$ cat src/rtl/id_pkg.sv
// Shared types, ASCII constants and helpers for the identifier emitter.
// Used by id_emitter and the id_track recognizer model.
package id_pkg;

    typedef enum logic [2:0] {
        IDLE,
        CONV,
        LET,
        DIG,
        TRM
    } state_t;

    localparam logic [7:0] CH_A_UP = 8'h41;
    localparam logic [7:0] CH_Z_UP = 8'h5A;
    localparam logic [7:0] CH_A_LO = 8'h61;
    localparam logic [7:0] CH_Z_LO = 8'h7A;
    localparam logic [7:0] CH_0    = 8'h30;
    localparam logic [7:0] CH_9    = 8'h39;

    function automatic logic is_letter(input logic [7:0] c);
        return ((c >= CH_A_UP) && (c <= CH_Z_UP)) ||
               ((c >= CH_A_LO) && (c <= CH_Z_LO));
    endfunction

    function automatic logic is_digit(input logic [7:0] c);
        return (c >= CH_0) && (c <= CH_9);
    endfunction

    // ceil(w*log10(2)) in fixed point
    function automatic int bcd_digits(input int w);
        return (w * 30103 + 99999) / 100000;
    endfunction

endpackage

$ cat src/rtl/id_track.sv
// Letter+ digit+ recognizer model fed with every accepted byte.
// o_match is high while the bytes seen so far form a complete identifier.
module id_track
    import id_pkg::*;
(
    input  logic       i_clk,
    input  logic       i_reset,
    input  logic       i_valid,
    input  logic [7:0] i_char,
    output logic       o_match
);

    typedef enum logic [1:0] {
        T_START,
        T_LET,
        T_DIG
    } tstate_t;

    tstate_t r_state;
    tstate_t w_state_nxt;

    always_ff @(posedge i_clk) begin
        if (i_reset) begin
            r_state <= T_START;
        end else begin
            r_state <= w_state_nxt;
        end
    end

    always_comb begin
        w_state_nxt = r_state;
        if (i_valid) begin
            unique case (r_state)
                T_START: w_state_nxt = is_letter(i_char) ? T_LET : T_START;
                T_LET: begin
                    if (is_letter(i_char)) begin
                        w_state_nxt = T_LET;
                    end else if (is_digit(i_char)) begin
                        w_state_nxt = T_DIG;
                    end else begin
                        w_state_nxt = T_START;
                    end
                end
                T_DIG:   w_state_nxt = is_digit(i_char) ? T_DIG : T_START;
                default: w_state_nxt = T_START;
            endcase
        end
    end

    assign o_match = (r_state == T_DIG);

endmodule

$ cat src/rtl/id_emitter.sv
// Serializes letter+ digit+ TERM_CHAR identifiers over a valid/ready byte bus.
// Define ID_EMITTER_SELFCHECK_EN to check the stream with an id_track model.
module id_emitter
    import id_pkg::*;
#(
    parameter int         NUM_W     = 16,
    parameter logic [7:0] TERM_CHAR = 8'h20
) (
    input  logic             i_clk,
    input  logic             i_reset,
    input  logic             i_start,
    input  logic [7:0]       i_first,
    input  logic [3:0]       i_letter_cnt,
    input  logic [NUM_W-1:0] i_num,
    output logic [7:0]       o_char,
    output logic             o_valid,
    input  logic             i_ready,
    output logic             o_busy,
    output logic             o_done,
    output logic             o_err,
    output logic             o_chk_fail
);

    localparam int ND = bcd_digits(NUM_W);
    localparam int BW = 4 * ND;
    localparam int IW = (ND > 1) ? $clog2(ND) : 1;
    localparam int CW = $clog2(NUM_W + 1);

    state_t r_state;
    state_t w_state_nxt;

    logic [7:0]       r_char;
    logic             r_valid;
    logic             r_busy;
    logic             r_done;
    logic             r_err;
    logic [7:0]       r_let;
    logic [3:0]       r_left;
    logic [NUM_W-1:0] r_bin;
    logic [BW-1:0]    r_bcd;
    logic [CW-1:0]    r_cnt;
    logic [IW-1:0]    r_idx;

    logic          w_xfer;
    logic          w_start_ok;
    logic          w_conv_done;
    logic [BW-1:0] w_adj;
    logic [IW-1:0] w_lead;
    logic [IW-1:0] w_sel;
    logic [3:0]    w_nib;
    logic [7:0]    w_dchar;
    logic [7:0]    w_let_nxt;

    assign w_xfer      = r_valid && i_ready;
    assign w_start_ok  = is_letter(i_first) && (i_letter_cnt != 4'd0);
    assign w_conv_done = (r_cnt == CW'(NUM_W));

    always_ff @(posedge i_clk) begin
        if (i_reset) begin
            r_state <= IDLE;
        end else begin
            r_state <= w_state_nxt;
        end
    end

    always_comb begin
        w_state_nxt = r_state;
        unique case (r_state)
            IDLE: if (i_start && w_start_ok) w_state_nxt = CONV;
            CONV: if (w_conv_done) w_state_nxt = LET;
            LET:  if (w_xfer && (r_left == 4'd1)) w_state_nxt = DIG;
            DIG:  if (w_xfer && (r_idx == '0)) w_state_nxt = TRM;
            TRM:  if (w_xfer) w_state_nxt = IDLE;
            default: w_state_nxt = IDLE;
        endcase
    end

    always_comb begin
        w_adj  = r_bcd;
        w_lead = '0;
        for (int i = 0; i < ND; i++) begin
            if (r_bcd[4*i +: 4] >= 4'd5) begin
                w_adj[4*i +: 4] = r_bcd[4*i +: 4] + 4'd3;
            end
            if (r_bcd[4*i +: 4] != 4'd0) begin
                w_lead = IW'(i);
            end
        end
    end

    // LET hands over the digit at r_idx; DIG moves on to the next lower one
    assign w_sel = (r_state == DIG) ? (r_idx - 1'b1) : r_idx;

    always_comb begin
        w_nib = 4'd0;
        for (int i = 0; i < ND; i++) begin
            if (w_sel == IW'(i)) begin
                w_nib = r_bcd[4*i +: 4];
            end
        end
    end

    assign w_dchar = CH_0 + {4'd0, w_nib};

    always_comb begin
        w_let_nxt = r_let + 8'd1;
        if (r_let == CH_Z_LO) begin
            w_let_nxt = CH_A_LO;
        end else if (r_let == CH_Z_UP) begin
            w_let_nxt = CH_A_UP;
        end
    end

    always_ff @(posedge i_clk) begin
        if (i_reset) begin
            r_char  <= 8'h00;
            r_valid <= 1'b0;
            r_busy  <= 1'b0;
            r_done  <= 1'b0;
            r_err   <= 1'b0;
            r_let   <= 8'h00;
            r_left  <= 4'd0;
            r_bin   <= '0;
            r_bcd   <= '0;
            r_cnt   <= '0;
            r_idx   <= '0;
        end else begin
            r_done <= 1'b0;
            r_err  <= 1'b0;
            unique case (r_state)
                IDLE: begin
                    if (i_start) begin
                        if (w_start_ok) begin
                            r_busy <= 1'b1;
                            r_let  <= i_first;
                            r_left <= i_letter_cnt;
                            r_bin  <= i_num;
                            r_bcd  <= '0;
                            r_cnt  <= '0;
                        end else begin
                            r_err <= 1'b1;
                        end
                    end
                end
                CONV: begin
                    if (w_conv_done) begin
                        r_idx   <= w_lead;
                        r_valid <= 1'b1;
                        r_char  <= r_let;
                    end else begin
                        r_bcd <= {w_adj[BW-2:0], r_bin[NUM_W-1]};
                        r_bin <= r_bin << 1;
                        r_cnt <= r_cnt + 1'b1;
                    end
                end
                LET: begin
                    if (w_xfer) begin
                        if (r_left == 4'd1) begin
                            r_char <= w_dchar;
                        end else begin
                            r_left <= r_left - 4'd1;
                            r_let  <= w_let_nxt;
                            r_char <= w_let_nxt;
                        end
                    end
                end
                DIG: begin
                    if (w_xfer) begin
                        if (r_idx == '0) begin
                            r_char <= TERM_CHAR;
                        end else begin
                            r_idx  <= r_idx - 1'b1;
                            r_char <= w_dchar;
                        end
                    end
                end
                TRM: begin
                    if (w_xfer) begin
                        r_valid <= 1'b0;
                        r_busy  <= 1'b0;
                        r_done  <= 1'b1;
                    end
                end
                default: ;
            endcase
        end
    end

    assign o_char  = r_char;
    assign o_valid = r_valid;
    assign o_busy  = r_busy;
    assign o_done  = r_done;
    assign o_err   = r_err;

`ifdef ID_EMITTER_SELFCHECK_EN
    logic w_trk;
    logic r_chk_dig;
    logic r_chk_trm;
    logic r_chk_fail;

    id_track u_track (
        .i_clk   (i_clk),
        .i_reset (i_reset),
        .i_valid (w_xfer),
        .i_char  (r_char),
        .o_match (w_trk)
    );

    always_ff @(posedge i_clk) begin
        if (i_reset) begin
            r_chk_dig  <= 1'b0;
            r_chk_trm  <= 1'b0;
            r_chk_fail <= 1'b0;
        end else begin
            r_chk_dig <= w_xfer && (r_state == DIG) && (r_idx == '0);
            r_chk_trm <= w_xfer && (r_state == TRM);
            if ((r_chk_dig && !w_trk) || (r_chk_trm && w_trk)) begin
                r_chk_fail <= 1'b1;
            end
        end
    end

    assign o_chk_fail = r_chk_fail;
`else
    assign o_chk_fail = 1'b0;
`endif

endmodule

$ cat config.mk
export PLATFORM = asap7
export DESIGN_NAME = id_emitter
export DESIGN_NICKNAME = d
export VERILOG_FILES = /design/src/rtl/id_pkg.sv /design/src/rtl/id_track.sv /design/src/rtl/id_emitter.sv
export SDC_FILE = /design/constraint.sdc
export NUM_CORES = 1
export LEC_CHECK = 0
export BUFFER_PORTS_ARGS = -buffer_cell BUFx2_ASAP7_75t_R
export CORE_AREA = 2 2 18.3 18.5
export CORNER = BC
export DETAILED_ROUTE_END_ITERATION = 12
export DIE_AREA = 0 0 20.3 20.5
export SETUP_SLACK_MARGIN = 2.0
export SYNTH_ARGS = -nofsm -noshare
export SYNTH_HDL_FRONTEND = slang
export SYNTH_HIERARCHICAL = 1
export SYNTH_MINIMUM_KEEP_SIZE = 0
export SYNTH_SLANG_ARGS = --single-unit
$ cat constraint.sdc
# times in ps, capacitances in fF
create_clock -name i_clk -period 220 [get_ports i_clk]
set_input_delay 44 -clock i_clk [delete_from_list [all_inputs] [get_ports i_clk]]
set_output_delay 44 -clock i_clk [all_outputs]
set_load 2 [all_outputs]
# Word level (Yosys, flattened, before mapping)
# Cells that the tools add are included.
# op_classes
order_cmp,9
addsub,10
mux,63
n_eq_ne,24
n_reduce_logical,31
bitwise,3
# ops
cell,count
$mux 8,10
$mux 20,3
$mux 4,13
$mux 16,3
$pmux 20 s2,1
$mux 3,13
$pmux 16 s2,1
$ne 2x2->1 const B,12
$pmux 8 s3,1
$ge 4x3->1 const B,5
$reduce_bool 4->1,5
$add 4x2->4 const B,4
$eq 8x7->1 const B,2
$ge 8x7->1 const B,2
$le 8x7->1 const B,2
$pmux 8 s2,1
$reduce_and 4->1,4
$mux 5,3
$pmux 3 s5,1
$eq 3x2->1 const B,4
$pmux 5 s2,1
$reduce_and 5->1,2
$reduce_bool 2->1,5
$logic_not 3->1,3
22 further kinds,39
# word_totals
ff_bits,71
inputBits,32

# Depth between registers and ports, before layout
# Gate-level depths: netlist of the first run.
# logic_depth
word_depth,12
depth_mapped,8
ltp_nobuf,6

# Least setup slack after synthesis of the first run
# No wires, ideal clock.
# synth_path
path_type,reg-to-reg
from,reg r_state[2]
to,reg r_cnt[3]
arrival_time_ps,203.4
path_slack_ps,1.4
setup_time_ps,15.2
synth_period_minus_slack_ps,218.6
path_buffers,2
stages_incl_launch_ff,9
cell_sequence,DFFHQNx1 > BUFx6f > AND4x1 > AND4x1 > AOI21x1 > BUFx6f > OR4x1 > NAND2x1 > AND3x2
# synth_between
elab_chain_len,3
elab_cells_between_ends,8
cone_classes,eq/ne: 4; mux: 1; reduce/logical: 3
# synth_lines
item,line,source
from (decl),id_emitter.sv:29,state_t r_state;
from (signal assigned),id_emitter.sv:62,r_state <= w_state_nxt;
$eq 3x1->1 or $logic_not 3->1 (tied branches),id_emitter.sv:130,unique case (r_state)
$ne 2x2->1 (no source line) or $reduce_bool 2->1 (tied branches),-,
$reduce_and 4->1 (no source line),-,
to (signal assigned),id_emitter.sv:153,r_cnt <= r_cnt + 1'b1;
to (decl),id_emitter.sv:41,logic [CW-1:0] r_cnt;
# Several ways; a longest one is shown, not always the timed one.
# A chain may end at the register's enable or synchronous reset.

# Final worst setup path of the first run
# layout_path
from,reg r_state[2]
to,reg r_bcd[5]
# layout_between
elab_chain_len,3
elab_cells_between_ends,8
cone_classes,eq/ne: 4; mux: 1; reduce/logical: 3
# layout_lines
item,line,source
$eq 3x1->1 or $logic_not 3->1 (tied branches),id_emitter.sv:130,
$ne 2x2->1 (no source line) or $reduce_bool 2->1 (tied branches),-,
$reduce_and 4->1 (no source line),-,
to (signal assigned),id_emitter.sv:151,"r_bcd <= {w_adj[BW-2:0], r_bin[NUM_W-1]};"
to (decl),id_emitter.sv:40,logic [BW-1:0] r_bcd;
# Several ways; a longest one is shown, not always the timed one.

==> flow_summary.json, run 1 <==
{
  "die_height_um": 20.5,
  "viasPerCell": 7.02,
  "rsz0062_at_grt": "false",
  "cts.sinks": 71,
  "grt_pass1_wl_mm": 2.34,
  "grt.overflow.total": 0,
  "synth_cells": 529,
  "m4_length_um": 140,
  "grt_max_degree": 56,
  "cp_slowest_cell": "DFFHQNx1",
  "drive_above_1_share": 0.385,
  "netlist_top_cells_area": "DFFHQNx1, OA21x2, NAND2x1",
  "finClkSkew_ps": 3.48,
  "synth.net_count": 561,
  "port_buffers": 43,
  "synth_xor_xnor_area_share": 0.0321,
  "hold_violations": 0,
  "wl_m3_um": 636,
  "num_rows": 60,
  "fin_setup_tns_ps": 0,
  "drc_errors": 0,
  "sw_frac_of_total": 0.351,
  "comb_power_share": 0.464,
  "clock_power_share": 0.205,
  "yosysWarnings": 32,
  "drt-m2-wl_um": 654,
  "critPathMostFrequentCell": "AND4x1",
  "synthSimpleGateAreaFrac": 0.258,
  "place.gp.congestion": 0.552,
  "fin_crit_ps": 213,
  "cp_slowest_stage_delay_ps": 48,
  "max_freq_mhz": 4690,
  "fillers": 1157,
  "setup.worst_path.end": "r_bcd[5]$_SDFFE_PP0P_",
  "synth_fa_ha_area_frac": 0,
  "post-dp-hpwl_mm": 1.06,
  "synth_ff_type": "DFFHQNx1",
  "clk_pin_slew_worst_paths_ps": 19,
  "arrival_ps": 247,
  "worstMarginPinSlew_ps": 120,
  "power_density_nw_per_um2": 30400,
  "core_um2": 262,
  "clk_path_buf_depth": 2,
  "cp_max_fo": 18,
  "hold_path_class": "in -> reg",
  "multiInputGateArea_um2": 39.5,
  "track_usage": 0.0422,
  "setup_viol": 0,
  "synthArstFlopShare": 0,
  "r2r_slack_ps": 7,
  "crit_chain": "AND4x1 -> AND4x1 -> AOI21x1 -> BUFx6f -> OR4x1 -> OA21x2 -> NOR2x1",
  "synth_top_cell_by_area": "DFFHQNx1",
  "status": "finished, final reports clean",
  "synth_common_cells": "DFFHQNx1, INVx1, NAND2x1",
  "seqPwrFrac": 0.332,
  "total_leakage_power_nw": 50.1,
  "synth-compound-area-share": 0.313,
  "max-cap-violations": 0,
  "worst_hold_slack_ps": 20.2,
  "peakVddDrop_mv": 9.21,
  "syn_to_final_growth_pct": 17.3,
  "finalWirelength_mm": 1.47,
  "drtPass1Iterations": 4,
  "reg2regPathDepth": 7,
  "routedWlPerCell_um": 2.03,
  "synth_comb_area_leader": "compound AO/OA/AOI/OAI gates",
  "worstReg2RegStart": "r_state[2]$_SDFFE_PP0P_",
  "die-area_um2": 416,
  "yosysMostFrequentCell": "DFFHQNx1",
  "postCtsHoldBufs": 0,
  "setup.worst_path.class": "reg -> reg",
  "cts_tree": "done",
  "diodes": 0,
  "drtIter0Drc": 143,
  "ys_seq_area_frac": 0.317,
  "r2r_end": "r_bcd[5]$_SDFFE_PP0P_",
  "p_sw_uw": 818,
  "synth-seq-cells": 71,
  "htreeDepth": 3,
  "worstPathRequired_ps": 254,
  "max_slew_margin": 0.625,
  "grt_pass1_vias": 4594,
  "slew_viol_final": 0,
  "synth.avg_cell_area_um2": 0.124,
  "seq_area_um2": 20.7,
  "clk_latency_ps": 48,
  "startpoint": "r_state[2]$_SDFFE_PP0P_",
  "antenna_left": 0,
  "cts_buffers": 9,
  "synth.top_cell.area_share": 0.317,
  "syn_area_um2": 65.4,
  "dpl-instance-area_um2": 73.7,
  "start_util": 0.249,
  "root_buffer": "BUFx4",
  "design_area_um2": 76.7,
  "die_w_um": 20.3,
  "worst_setup_path_end_kind": "flop",
  "vias": 5074,
  "nets": 630,
  "crit_path_start_kind": "flop",
  "period_share": 0.969,
  "power_mw": 2.33,
  "yosysUniqueCellTypes": 35,
  "boundaryPins": 45,
  "p_int_mw": 1.51
}
[per-stage QoR]
stage	utilization	worst slack, ps	std cells
finish	0.292	6.73	723
global route	0.292	1.78	723
CTS	0.292	3.21	722
detailed placement	0.281	-4.13	702
global placement	0.281	-0.797	702
floorplan	-	3.24	529
[timing repair]
action                     in CTS  in global routing
setup buffers                   4                  0
setup endpoints to repair       4                 14
gates resized for setup         0                  3
cloned                          0                  1
pin swaps                       1                  2
[kinds of logic (layout without fill, tap and decap cells)]
family / Yosys count / in the layout
simple gates: 188 / 188
compound gates: 170 / 170
buf+inv: 86 / 160
flops: 71 / 71
xor+xnor: 13 / 13
other cells: 1 / 1
[worst min-delay path by stage]
stage,from,depth (start not counted),endpoint,slack [ps]
global route,i_num[0],3,r_bin[0]$_SDFFE_PP0P_,17
CTS,i_num[0],3,r_bin[0]$_SDFFE_PP0P_,19
global placement,r_bin[10]$_SDFFE_PP0P_,1,r_bin[10]$_SDFFE_PP0P_,39
detailed placement,r_bin[15]$_SDFFE_PP0P_,1,r_bin[15]$_SDFFE_PP0P_,39
finish,i_num[0],3,r_bin[0]$_SDFFE_PP0P_,20
floorplan,r_bin[10]$_SDFFE_PP0P_,1,r_bin[10]$_SDFFE_PP0P_,38
[sequential cells by signal, indices dropped and copies added (netlist names)]
| name | cells |
|---|---|
| r_left | 4 |
| o_valid | 1 |
| r_bcd | 20 |
| o_err | 1 |
| r_cnt | 5 |
| o_done | 1 |
| o_busy | 1 |
| r_state | 3 |
| r_idx | 3 |
| r_let | 8 |
| r_bin | 16 |
| o_char | 8 |
[area by class of cell]
cell class                      count  area share
Multi-Input combinational cell    371       0.515
Sequential cell                    71       0.270
Timing Repair Buffer               96       0.109
Tap cell                          120      0.0456
Clock buffer                       14      0.0304
Inverter                           48      0.0276
Clock inverter                      2     0.00190
Tie cell                            1    0.000570
[worst max-delay path, delay by kind of cell (launching register included)]
family | cells | cell delay, ps
AOI/OAI and AO/OA | 2 | 33
buffers and inverters | 1 | 21
and+or+nand+nor | 4 | 93
DFF | 1 | 48
[per-layer routing]
metal / global-route usage / part of all wire / up-vias
M5: 0.00610 / 0.024 / 0
M7: 0 / 0 / -
M3: 0.0744 / 0.43 / 244
M6: 0 / 0 / 0
M1: - / - / 2039
M4: 0.0192 / 0.096 / 29
M2: 0.107 / 0.45 / 2762
[power groups by stage]
stage	combinational, mW	sequential (mW)	clock (mW)
2_1_floorplan	0.820	0.792	0
3_3_place_gp	1.06	0.795	0
3_5_place_dp	1.06	0.797	0
4_1_cts	1.08	0.774	0.482
5_1_grt	1.14	0.781	0.496
6_report	1.08	0.773	0.477
[cell usage in the layout (no fill, tap or decap), drive strengths merged]
| cell type | instances |
|---|---|
| AND2 | 18 |
| AND3 | 34 |
| AND4 | 9 |
| AND5 | 1 |
| AO21 | 34 |
| AO22 | 1 |
| AO221 | 9 |
| AO32 | 11 |
| AO33 | 1 |
| AOI21 | 7 |
| AOI211 | 21 |
| AOI221 | 6 |
| BUF | 110 |
| DFFHQN | 71 |
| INV | 50 |
| NAND2 | 47 |
| NOR2 | 31 |
| OA21 | 42 |
| OA211 | 28 |
| OA22 | 2 |
| OA33 | 4 |
| OAI21 | 4 |
| OR2 | 7 |
| OR3 | 29 |
| OR4 | 9 |
| OR5 | 3 |
| TIELO | 1 |
| XNOR2 | 11 |
| XOR2 | 2 |
(Power assumes the default switching activity.)
==> run 2, diff against run 1 <==
--- a/config.mk
+++ b/config.mk
@@ -5,11 +5,12 @@
 export SDC_FILE = /design/constraint.sdc
 export NUM_CORES = 1
 export LEC_CHECK = 0
+export ABC_AREA = 1
 export BUFFER_PORTS_ARGS = -buffer_cell BUFx2_ASAP7_75t_R
-export CORE_AREA = 2 2 18.3 18.5
+export CORE_AREA = 2 2 19.3 19.5
 export CORNER = BC
 export DETAILED_ROUTE_END_ITERATION = 12
-export DIE_AREA = 0 0 20.3 20.5
+export DIE_AREA = 0 0 21.3 21.5
 export SETUP_SLACK_MARGIN = 2.0
 export SYNTH_ARGS = -nofsm -noshare
 export SYNTH_HDL_FRONTEND = slang
==> run 2 against run 1 <==
Clock power shrank 5.5%. Sequential share of layout area shrank 2.0 points. Wire length shrank 4.5%. Combinational power grew 63%. Clock skew shrank 0.43 ps. Clock-buffer cell count is the same. Worst setup slack gained 2.7 ps. Sequential power grew 23%. Worst hold slack lost 6.5 ps. Global-route usage shrank 0.36 points. Utilization shrank 1.3 points. Critical path type unchanged. Largest cell class unchanged.
==> flow_summary.json, run 2 <==
{
  "status": "finished, final reports clean",
  "routedWlPerCell_um": 1.72,
  "clk_pin_slew_worst_paths_ps": 17,
  "worstPathRequired_ps": 260,
  "drive_above_1_share": 0.258,
  "num_rows": 64,
  "yosysUniqueCellTypes": 38,
  "multiInputGateArea_um2": 45.3,
  "design_area_um2": 83.1,
  "regMostFlops": "r_bcd",
  "worstHoldEndpoint": "r_bin[0]$_SDFFE_PP0P_",
  "synth.top_cell.area_share": 0.282,
  "netlist_top_cells_area": "DFFHQNx1, AOI21x1, NOR2x1",
  "cts_buffers": 9,
  "r2r_end": "r_bcd[14]$_SDFFE_PP0P_",
  "die_height_um": 21.5,
  "grt_pass1_vias": 4861,
  "cts.sinks": 71,
  "die-area_um2": 458,
  "fin_setup_tns_ps": 0,
  "max_slew_margin": 0.656,
  "synth.avg_cell_area_um2": 0.118,
  "r2r_slack_ps": 9,
  "syn_to_final_growth_pct": 13.0,
  "antenna_left": 0,
  "setup.worst_path.class": "reg -> reg",
  "core_um2": 298,
  "synth-seq-cells": 71,
  "grt_max_degree": 40,
  "synth_ff_type": "DFFHQNx1",
  "period_share": 0.957,
  "min-delay-start": "i_num[0]",
  "syn_area_um2": 73.5,
  "grt.overflow.total": 0,
  "diodes": 0,
  "synth_top_cell_by_area": "DFFHQNx1",
  "holdPathStages": 3,
  "cts_tree": "done",
  "setup_viol": 0,
  "worstReg2RegStart": "r_state[0]$_SDFFE_PP0P_",
  "seq_area_um2": 20.7,
  "worst_setup_path_end_kind": "flop",
  "m4_length_um": 65,
  "clk_path_buf_depth": 2,
  "layout_commonest_cell": "NOR2x1",
  "synth_common_cells": "NOR2x1, DFFHQNx1, INVx1",
  "max_freq_mhz": 4750,
  "peakVddDrop_mv": 6.43,
  "track_usage": 0.0386,
  "clk_latency_ps": 47,
  "startpoint": "r_state[0]$_SDFFE_PP0P_",
  "crit_path_start_kind": "flop",
  "drtPass1Iterations": 4,
  "root_buffer": "BUFx4",
  "ys_seq_area_frac": 0.282,
  "viasPerCell": 6.22,
  "fillers": 1377,
  "max-cap-violations": 0,
  "slew_viol_final": 0,
  "start_util": 0.247,
  "finalWirelength_mm": 1.40,
  "vias": 5057,
  "post-dp-hpwl_mm": 1.09,
  "drc_errors": 0,
  "power_density_nw_per_um2": 38100,
  "htreeDepth": 3,
  "wl_m3_um": 731,
  "cp_max_fo": 25,
  "boundaryPins": 45,
  "largest_register_ffs": 20,
  "grt_pass1_wl_mm": 2.33,
  "synthArstFlopShare": 0,
  "hold_path_class": "in -> reg",
  "reg2regPathDepth": 9,
  "yosysWarnings": 32,
  "top_layer": "M5",
  "synth.net_count": 653,
  "dpl-instance-area_um2": 80.6,
  "arrival_ps": 251,
  "place.gp.congestion": 0.527,
  "rsz0062_at_grt": "true",
  "die_w_um": 21.3,
  "port_buffers": 43,
  "worstMarginPinSlew_ps": 110,
  "finClkSkew_ps": 3.05,
  "synth_cells": 621,
  "drtIter0Drc": 85,
  "drt-m2-wl_um": 538,
  "nets": 714,
  "top_regs": "r_bcd (20), r_bin (16)",
  "hold_violations": 0,
  "total_leakage_power_nw": 50.6,
  "utilization": 0.279,
  "mostFrequentLayoutCells": "NOR2x1, INVx1, DFFHQNx1, NAND2x1, AOI21x1",
  "yosysMostFrequentCell": "NOR2x1",
  "fin_crit_ps": 211
}
[run 2: cell families (layout without fill, tap and decap cells)]
family,after synthesis,after routing,synth area share
AO/OA/AOI/OAI,218,218,0.329
flip-flops,71,71,0.282
other,1,1,0.000595
XOR/XNOR,8,8,0.0175
buffers and inverters,113,177,0.101
AND/OR/NAND/NOR,210,210,0.271
[run 2: per-stage QoR]
step           hold WS, ps  power (mW)  setup WS, ps  cells
2_1_floorplan         34.8        2.53          5.53    621
6_report              13.7        3.16          9.44    813
5_1_grt               10.4        3.29         0.948    813
3_3_place_gp          37.2        2.73          1.01    798
3_5_place_dp          37.7        2.73         0.571    798
4_1_cts               10.4        3.18          6.07    812
[run 2: layer usage]
layer | vias up | track usage
M2 | 2693 | 0.0807
M4 | 53 | 0.00799
M6 | 0 | 0
M5 | 0 | 0.0154
M3 | 149 | 0.0826
M1 | 2162 | -
M7 | - | 0
[run 2: worst max-delay path, stage by stage, from the launching register on]
cell      delay (ps)
DFFHQNx2          53
INVx4             11
AND3x4            21
INVx2              5
AO21x2            26
INVx3             11
NOR2x2            15
BUFx10            25
AO21x1            22
NOR2x1             7
[run 2: worst max-delay path by stage]
stage	slack [ps]	to
3_3_place_gp	1	r_bcd[19]$_SDFFE_PP0P_
4_1_cts	6	r_left[2]$_SDFFE_PP0P_
2_1_floorplan	6	r_left[0]$_SDFFE_PP0P_
6_report	9	r_bcd[14]$_SDFFE_PP0P_
5_1_grt	0.9	r_bcd[14]$_SDFFE_PP0P_
3_5_place_dp	0.6	r_bcd[16]$_SDFFE_PP0P_
[run 2: repair_timing]
item,4_1_cts,5_1_grt
pin swaps,0,0
setup buffers,0,1
resized for setup,1,2
setup endpoints to repair,3,14
hold buffers,0,0
[run 2: final cells by class]
cell class | instances | area share
multi-input combinational | 436 | 0.546
sequential | 71 | 0.250
timing repair buffer | 83 | 0.0862
inverter | 80 | 0.0456
tap | 128 | 0.0449
clock buffer | 14 | 0.0276
tie | 1 | 0.000527
[run 2: report_power, final]
group	internal, mW	switching [mW]
clock network	0.279	0.171
registers	0.783	0.170
logic	0.753	1.01
